==> config.mk <==
export PLATFORM = asap7
export DESIGN_NAME = obj_telemetry_tx
export DESIGN_NICKNAME = d
export VERILOG_FILES = /design/src/rtl/obj_telemetry_tx.sv
export SDC_FILE = /design/constraint.sdc
export NUM_CORES = 1
export LEC_CHECK = 0
export BUFFER_PORTS_ARGS = -buffer_cell BUFx2_ASAP7_75t_R
export CAP_MARGIN = 20
export CORE_MARGIN = 1.2
export CORE_UTILIZATION = 43
export CORNER = BC
export CTS_BUF_LIST = BUFx4_ASAP7_75t_R BUFx8_ASAP7_75t_R
export DETAILED_ROUTE_END_ITERATION = 10
export GPL_ROUTABILITY_DRIVEN = 0
export PLACE_DENSITY = 0.7
export SLEW_MARGIN = 20
export SYNTH_ARGS = -nofsm -noshare
export SYNTH_HDL_FRONTEND = slang
export SYNTH_SLANG_ARGS = --single-unit
==> constraint.sdc <==
# times in ps, capacitances in fF
create_clock -name clk_in -period 285 [get_ports clk_in]
set_input_delay 28.5 -clock clk_in [delete_from_list [all_inputs] [get_ports clk_in]]
set_output_delay 28.5 -clock clk_in [all_outputs]
set_load 2 [all_outputs]
==> src/rtl/obj_telemetry_tx.sv <==
`default_nettype none
// ============================================================================
//  Module   : obj_telemetry_tx
//  Purpose  : Return-path telemetry transmitter. On each trigger it snapshots
//             all game-object locations, frames them as
//               SYNC_BYTE, NUM_OBJ x 3 payload bytes (MS byte first), checksum
//             and serialises the frame as UART 8N1 (LSB first, idle high).
//             The checksum is the modulo-256 sum of the payload bytes only.
//  Revision : 1.0  initial release
// ----------------------------------------------------------------------------
//  Ports
//    clk_in          in   1                 system clock
//    rst_in          in   1                 synchronous reset, active low
//    valid_in        in   1                 one-cycle snapshot/send trigger
//    game_obj_loc    in   [OBJ_WIDTH-1:0] x NUM_OBJ, index 0 sent first
//    tx_out          out  1                 UART serial data, idle high
//    busy_out        out  1                 high while a frame is in flight
//    frame_done_out  out  1                 one-cycle pulse after last stop bit
//    drop_count_out  out  8                 saturating count of ignored triggers
// ============================================================================
module obj_telemetry_tx #(
  parameter int         CLKS_PER_BIT = 868,
  parameter int         NUM_OBJ      = 6,
  parameter int         OBJ_WIDTH    = 21,
  parameter logic [7:0] SYNC_BYTE    = 8'hA5
) (
  input  logic                 clk_in,
  input  logic                 rst_in,
  input  logic                 valid_in,
  input  logic [OBJ_WIDTH-1:0] game_obj_loc [NUM_OBJ],
  output logic                 tx_out,
  output logic                 busy_out,
  output logic                 frame_done_out,
  output logic [7:0]           drop_count_out
);

  // --------------------------------------------------------------------------
  // Derived sizes
  // --------------------------------------------------------------------------
  localparam int NUM_BYTES = NUM_OBJ * 3 + 2;
  localparam int LAST_BYTE = NUM_BYTES - 1;
  localparam int CNT_W     = (CLKS_PER_BIT > 1) ? $clog2(CLKS_PER_BIT) : 1;
  localparam int BYTE_W    = $clog2(NUM_BYTES);
  localparam int SNAP_W    = NUM_OBJ * 24;

  // --------------------------------------------------------------------------
  // State machine
  // --------------------------------------------------------------------------
  // The "done" step of the frame is not a dwell state: the final STOP returns
  // straight to IDLE and raises frame_done_out, so a trigger arriving in the
  // frame_done_out cycle sees IDLE and is accepted.
  typedef enum logic [1:0] {
    IDLE  = 2'd0,
    START = 2'd1,
    DATA  = 2'd2,
    STOP  = 2'd3
  } state_t;

  state_t state;
  state_t state_nxt;

  logic [CNT_W-1:0]  clk_cnt;    // cycles elapsed within the current bit
  logic [2:0]        bit_cnt;    // data bit index, LSB first
  logic [BYTE_W-1:0] byte_idx;   // byte index within the frame
  logic [7:0]        tx_byte;    // byte currently being serialised
  logic [7:0]        csum;       // running payload checksum
  logic [SNAP_W-1:0] snap_sr;    // snapshot, consumed 8 bits at a time
  logic [SNAP_W-1:0] live_flat;  // live inputs, zero-extended and packed

  logic bit_end;
  logic last_byte;

  // Object 0 occupies the most significant 24 bits so that shifting left
  // walks the payload in transmission order.
  for (genvar i = 0; i < NUM_OBJ; i++) begin : g_flat
    assign live_flat[(NUM_OBJ-1-i)*24 +: 24] = 24'(game_obj_loc[i]);
  end

  assign bit_end   = (clk_cnt == CNT_W'(CLKS_PER_BIT - 1));
  assign last_byte = (byte_idx == BYTE_W'(LAST_BYTE));

  always_ff @(posedge clk_in) begin
    if (!rst_in) begin
      state <= IDLE;
    end else begin
      state <= state_nxt;
    end
  end

  always_comb begin
    state_nxt = state;
    tx_out    = 1'b1;
    busy_out  = 1'b1;
    case (state)
      IDLE: begin
        busy_out = 1'b0;
        if (valid_in) begin
          state_nxt = START;
        end
      end
      START: begin
        tx_out = 1'b0;
        if (bit_end) begin
          state_nxt = DATA;
        end
      end
      DATA: begin
        tx_out = tx_byte[bit_cnt];
        if (bit_end && (bit_cnt == 3'd7)) begin
          state_nxt = STOP;
        end
      end
      STOP: begin
        if (bit_end) begin
          state_nxt = last_byte ? IDLE : START;
        end
      end
      default: begin
        state_nxt = IDLE;
      end
    endcase
  end

  // --------------------------------------------------------------------------
  // Datapath: counters, snapshot, byte selection, checksum, drop counter
  // --------------------------------------------------------------------------
  always_ff @(posedge clk_in) begin
    if (!rst_in) begin
      clk_cnt        <= '0;
      bit_cnt        <= '0;
      byte_idx       <= '0;
      tx_byte        <= '0;
      csum           <= '0;
      snap_sr        <= '0;
      frame_done_out <= 1'b0;
      drop_count_out <= '0;
    end else begin
      frame_done_out <= 1'b0;

      if (valid_in && (state != IDLE) && (drop_count_out != 8'hFF)) begin
        drop_count_out <= drop_count_out + 8'd1;
      end

      if (state == IDLE) begin
        clk_cnt <= '0;
        bit_cnt <= '0;
        if (valid_in) begin
          snap_sr  <= live_flat;
          byte_idx <= '0;
          tx_byte  <= SYNC_BYTE;
          csum     <= '0;
        end
      end else begin
        clk_cnt <= bit_end ? '0 : clk_cnt + 1'b1;

        // bit_cnt wraps 7 -> 0 on the last data bit, ready for the next byte
        if ((state == DATA) && bit_end) begin
          bit_cnt <= bit_cnt + 3'd1;
        end

        // The next byte is loaded at the end of each stop bit. Payload bytes
        // are added to the checksum as they are loaded, so by the time the
        // checksum byte is due every payload byte has been summed.
        if ((state == STOP) && bit_end) begin
          if (last_byte) begin
            frame_done_out <= 1'b1;
          end else begin
            byte_idx <= byte_idx + 1'b1;
            if (byte_idx == BYTE_W'(LAST_BYTE - 1)) begin
              tx_byte <= csum;
            end else begin
              tx_byte <= snap_sr[SNAP_W-1 -: 8];
              csum    <= csum + snap_sr[SNAP_W-1 -: 8];
              snap_sr <= snap_sr << 8;
            end
          end
        end
      end
    end
  end

endmodule
`default_nettype wire

* After elaboration in Yosys (flattened, before gate mapping) *
Cells that the tools add are included.

word-level totals
  word-level logic and storage cells = 75
  output and inout port bits = 11
  input port bits = 129
  bits in registers = 189

operators by class
  equality and inequality tests = 14
  multiplexer cells = 30
  add/sub/neg operators = 5
  bitwise gates (word level) = 2
  reduce and logical (&&, ||, !) cells = 14
  magnitude comparators = 1

operators with widths
  kind                                                                           count
  144-bit two-way mux                                                            5
  8-bit two-way mux                                                              10
  5-bit two-way mux                                                              4
  10-bit by 1-bit adder with 10-bit output (second input constant)               1
  10-bit == test (second input constant)                                         1
  5-bit == test (second input constant)                                          2
  2-bit != test (second input constant)                                          5
  8-bit by 1-bit adder with 8-bit output (second input constant)                 1
  8-bit adder                                                                    1
  2-bit two-way mux                                                              4
  8-bit != test (second input constant)                                          1
  2-bit case mux with 4 select lines                                             1
  4-bit AND reduction                                                            2
  3-bit OR reduction                                                             2
  5-bit by 1-bit adder with 5-bit output (second input constant)                 1
  1-bit logical AND                                                              5
  2-bit == test (second input constant)                                          2
  3-bit by 4-bit less-than comparator with 1-bit output (second input constant)  1
  1-bit two-way mux                                                              4
  2-bit nonzero test                                                             2
  3-bit by 1-bit adder with 3-bit output (second input constant)                 1
  1-bit binary-select mux with 3-bit select                                      1
  3-bit == test (second input constant)                                          1
  3-bit AND reduction                                                            1
  other kinds (6)                                                                7

* Longest topological paths before layout *
  depth after elaboration = 5
  gate-level depth with buffers = 10

* Worst setup path before layout *
OpenSTA, ideal clock, no wires.

  path kind = flip-flop to flip-flop
  start point = register clk_cnt[0]
  end point = register csum[2]
  setup slack = 40.1 ps
  stages on the path, launching flop included = 10
  data arrival time = 229.8 ps
  data required time = 270.0 ps
  library setup time = 15.0 ps
  buffers on the path = 3
  period minus slack after synthesis = 244.9 ps
  cell sequence = DFFHQNx1 OR2x2 OR5x1 OR4x1 AO21x1 BUFx6f BUFx12f BUFx3 OAI21x1 OA21x2

on the way
  longest elaborated chain between the ends = 4

RTL lines
  element                        line  source
  start, declared                62    logic [CNT_W-1:0] clk_cnt;
  start signal, assigned         154   clk_cnt <= bit_end ? '0 : clk_cnt + 1'b1;
  10-bit == test                 79    assign bit_end = (clk_cnt == CNT_W'(CLKS_PER_BIT - 1));
  1-bit logical AND              164   if ((state == STOP) && bit_end) begin
  2-bit nonzero test (no line)   --
  4-bit AND reduction (no line)  --
  end signal, assigned           173   csum <= csum + snap_sr[SNAP_W-1 -: 8];
  end, declared                  66    logic [7:0] csum;

Every way passes these cells.
A chain may end at the register's enable or synchronous reset.

* Final worst setup path *
  start point = register clk_cnt[0]
  end point = register snap_sr[28]

on the way
  longest elaborated chain between the ends = 4

RTL lines
  element                        line  source
  10-bit == test                 79
  1-bit logical AND              164
  2-bit nonzero test (no line)   --
  4-bit AND reduction (no line)  --
  end signal, assigned           148   snap_sr <= live_flat;
  end signal, assigned           174   snap_sr <= snap_sr << 8;
  end, declared                  67    logic [SNAP_W-1:0] snap_sr;

Every way passes these cells.

==> qor.yml <==
final_layout:
  final_area_um2: 158
  multi_input_area_um2: 72.2
  fillCellCount: 1531
  antenna_cells: 0
  final_core_util: 0.507
  area.sequential_um2: 55.1
  finalNetCount: 1377
  drive_gt1_frac: 0.397
  area_growth_pct: 15.4
  final-instance-count-excl-fill: 1389
drt:
  avgRoutedWirePerCell_um: 2.06
  m3_length_mm: 1.26
  num_vias: 10000
  ant_nets: 0
  wl_mm: 2.87
  first_iter_violations: 385
  routed_via_density: 7.22
  remaining_drc_errors: 0
  first_pass_iters: 4
  wl_m4_um: 218
  m2_length_mm: 1.29
placed_design:
  dpl.hpwl_mm: 1.89
  place_worst_setup_slack_ps: 34.4
  dpl-instance-area_um2: 146
  portBuffers: 139
  dp_cells: 1251
timing:
  timing.hold.ws_ps: 2.66
  setup_violations: 0
  slew_viol_final: 0
  fin_worst_skew_ps: 5.61
  tightestPinTransition_ps: 207
  fin_setup_tns_ps: 0
  slew_headroom: 0.352
  layout_setup_ws_ps: 16.7
  fin_crit_sh: 0.941
  fmax_mhz: 3730
  hold_viol: 0
  fin_crit_ps: 268
  grt_setup_unrepaired: "no"
setup_path:
  crit_path_max_fanout: 118
  worst-setup-path-type: "reg -> reg"
  required_ps: 336
  cp-start-kind: "flop"
  arrival_ps: 319
  crit_path_end_kind: "flop"
global_route:
  overflow: 0
  grt_pass1_wl_mm: 4.45
  grt_pass1_vias: 9105
  grt_max_degree: 119
  grt_usage: 0.0827
floorplanning:
  num_io_pins: 140
  core_area_um2: 312
  fp.dieArea_um2: 410
  rows: 65
  die_w_um: 20.3
  start_util: 0.440
  fp.dieH_um: 20.3
power:
  finalPower_mw: 2.26
  power-per-cell-area_nw_per_um2: 14300
  power.leakage_nw: 93.3
  ir_worst_vdd_v: 0.00422
clock_network:
  cts_num_sinks: 189
  clk_latency_ps: 62
  numCtsBuffers: 17
  cts_hold_buf: 84
  clkTransAtPathRegs_ps: 19
  postCtsSetupRepairBufs: 0
  clock-root-buffer: "BUFx4"
  cts_tree: "done"
  cts-resized-gates: 0
  clock_path_buffers: 2
  cts_max_level: 4
synthesis:
  netlist_area_um2: 137
  yosysSeqAreaShare: 0.402
  syn_nets: 1181
  synth.distinct_cells: 35
  syn_area_per_cell_um2: 0.130
  async_flop_share: 0
  synthFlopType: "DFFHQNx1"
  ys_top_cells_by_area: "DFFHQNx1 40%, OA211x2 11%, NAND2x1 8.9%, AO21x1 8.4%, NOR2x1 7.9%"
  ys_seq_elements: 189
  yosysTopAreaCell: "DFFHQNx1"
  syn_inst: 1051
  synth_top_area_frac: 0.402
  yosys_warnings: 1
min_path:
  hold_class: "in -> reg"
job:
  maxCapViolCount: 0
run_status:
  outcome: "finished clean"
state kept, by name, summed over array words and instances (netlist names):
name,cells
csum,8
frame_done_out,1
state,2
snap_sr,144
clk_cnt,10
drop_count_out,8
byte_idx,5
tx_byte,8
bit_cnt,3
cell type report:
type	count	share of cell area
Timing Repair Buffer	266	0.130
Clock inverter	12	0.00710
Tap cell	130	0.0240
Inverter	53	0.0147
Clock buffer	19	0.0196
Sequential cell	189	0.348
Multi-Input combinational cell	720	0.457
critical path, stage by stage, from the launching register on:
cell      delay [ps]
DFFHQNx1          49
OR2x2             23
OR5x1             32
OR4x1             26
AO21x2            25
BUFx24            29
NAND2x1           20
OA211x2           22
cells in the final DEF (no fill, tap or decap), drive strengths merged:
cell / Yosys / layout
AOI21: 3 / 3
OA22: 2 / 2
OR2: 8 / 8
AND4: 8 / 8
AND3: 28 / 28
BUF: 89 / 285
OR5: 11 / 11
OA211: 132 / 132
INV: 53 / 65
AO32: 9 / 9
AO22: 2 / 2
NOR2: 124 / 124
AO21: 131 / 131
NAND2: 140 / 140
AO221: 5 / 5
MAJ: 5 / 5
AND2: 22 / 22
XNOR2: 9 / 9
OR4: 7 / 7
AOI211: 3 / 3
OA221: 2 / 2
FA: 1 / 1
OAI22: 19 / 19
DFFHQN: 189 / 189
AND5: 4 / 4
OA21: 19 / 19
NOR3: 4 / 4
AO31: 1 / 1
OR3: 10 / 10
XOR2: 2 / 2
OAI21: 9 / 9
final timing paths:
kind,endpoint,slack (ps),from,depth (start not counted)
setup / recovery,snap_sr[28],17,clk_cnt[0],7
hold / removal,snap_sr[106],3,game_obj_loc[94],3
setup reg to reg,snap_sr[28],17,clk_cnt[0],7
hold reg to reg,snap_sr[119],33,snap_sr[111],1
Yosys cell counts, types with 8 or more instances:
master,instances
AO21x1,131
AND2x2,22
OAI22x1,19
XNOR2x2,9
OR2x2,8
BUFx3,18
AND3x1,28
OR5x1,11
NOR2x1,124
OR3x1,10
OA21x2,19
BUFx2,61
NAND2x1,140
AND4x1,8
OAI21x1,9
DFFHQNx1,189
INVx1,53
AO32x1,9
BUFx6f,8
OA211x2,132
metal layers:
| layer | vias up | global-route usage | part of all wire |
|---|---|---|---|
| M3 | 522 | 0.146 | 0.44 |
| M1 | 4061 | - | - |
| M5 | 0 | 0.0247 | 0.034 |
| M2 | 5361 | 0.213 | 0.45 |
| M7 | - | 0 | 0 |
| M6 | 0 | 0 | 0 |
| M4 | 81 | 0.0224 | 0.076 |
report_power, final:
| group | switching (mW) | total [mW] | internal (mW) |
|---|---|---|---|
| sequential | 0.0602 | 1.14 | 1.08 |
| combinational | 0.195 | 0.424 | 0.229 |
| clock | 0.388 | 0.696 | 0.308 |
| total | 0.643 | 2.26 | 1.62 |
cells by family (layout without fill, tap and decap cells):
| family | Yosys count | count (layout) | share of synthesized area |
|---|---|---|---|
| AND/OR/NAND/NOR | 366 | 366 | 0.240 |
| AO/OA/AOI/OAI | 337 | 337 | 0.266 |
| flip-flops | 189 | 189 | 0.402 |
| buffers and inverters | 142 | 350 | 0.0721 |
| XOR/XNOR | 11 | 11 | 0.0129 |
| adder cells (fa/ha/maj) | 6 | 6 | 0.00627 |
No activity file was read; power rests on OpenSTA's default activity.
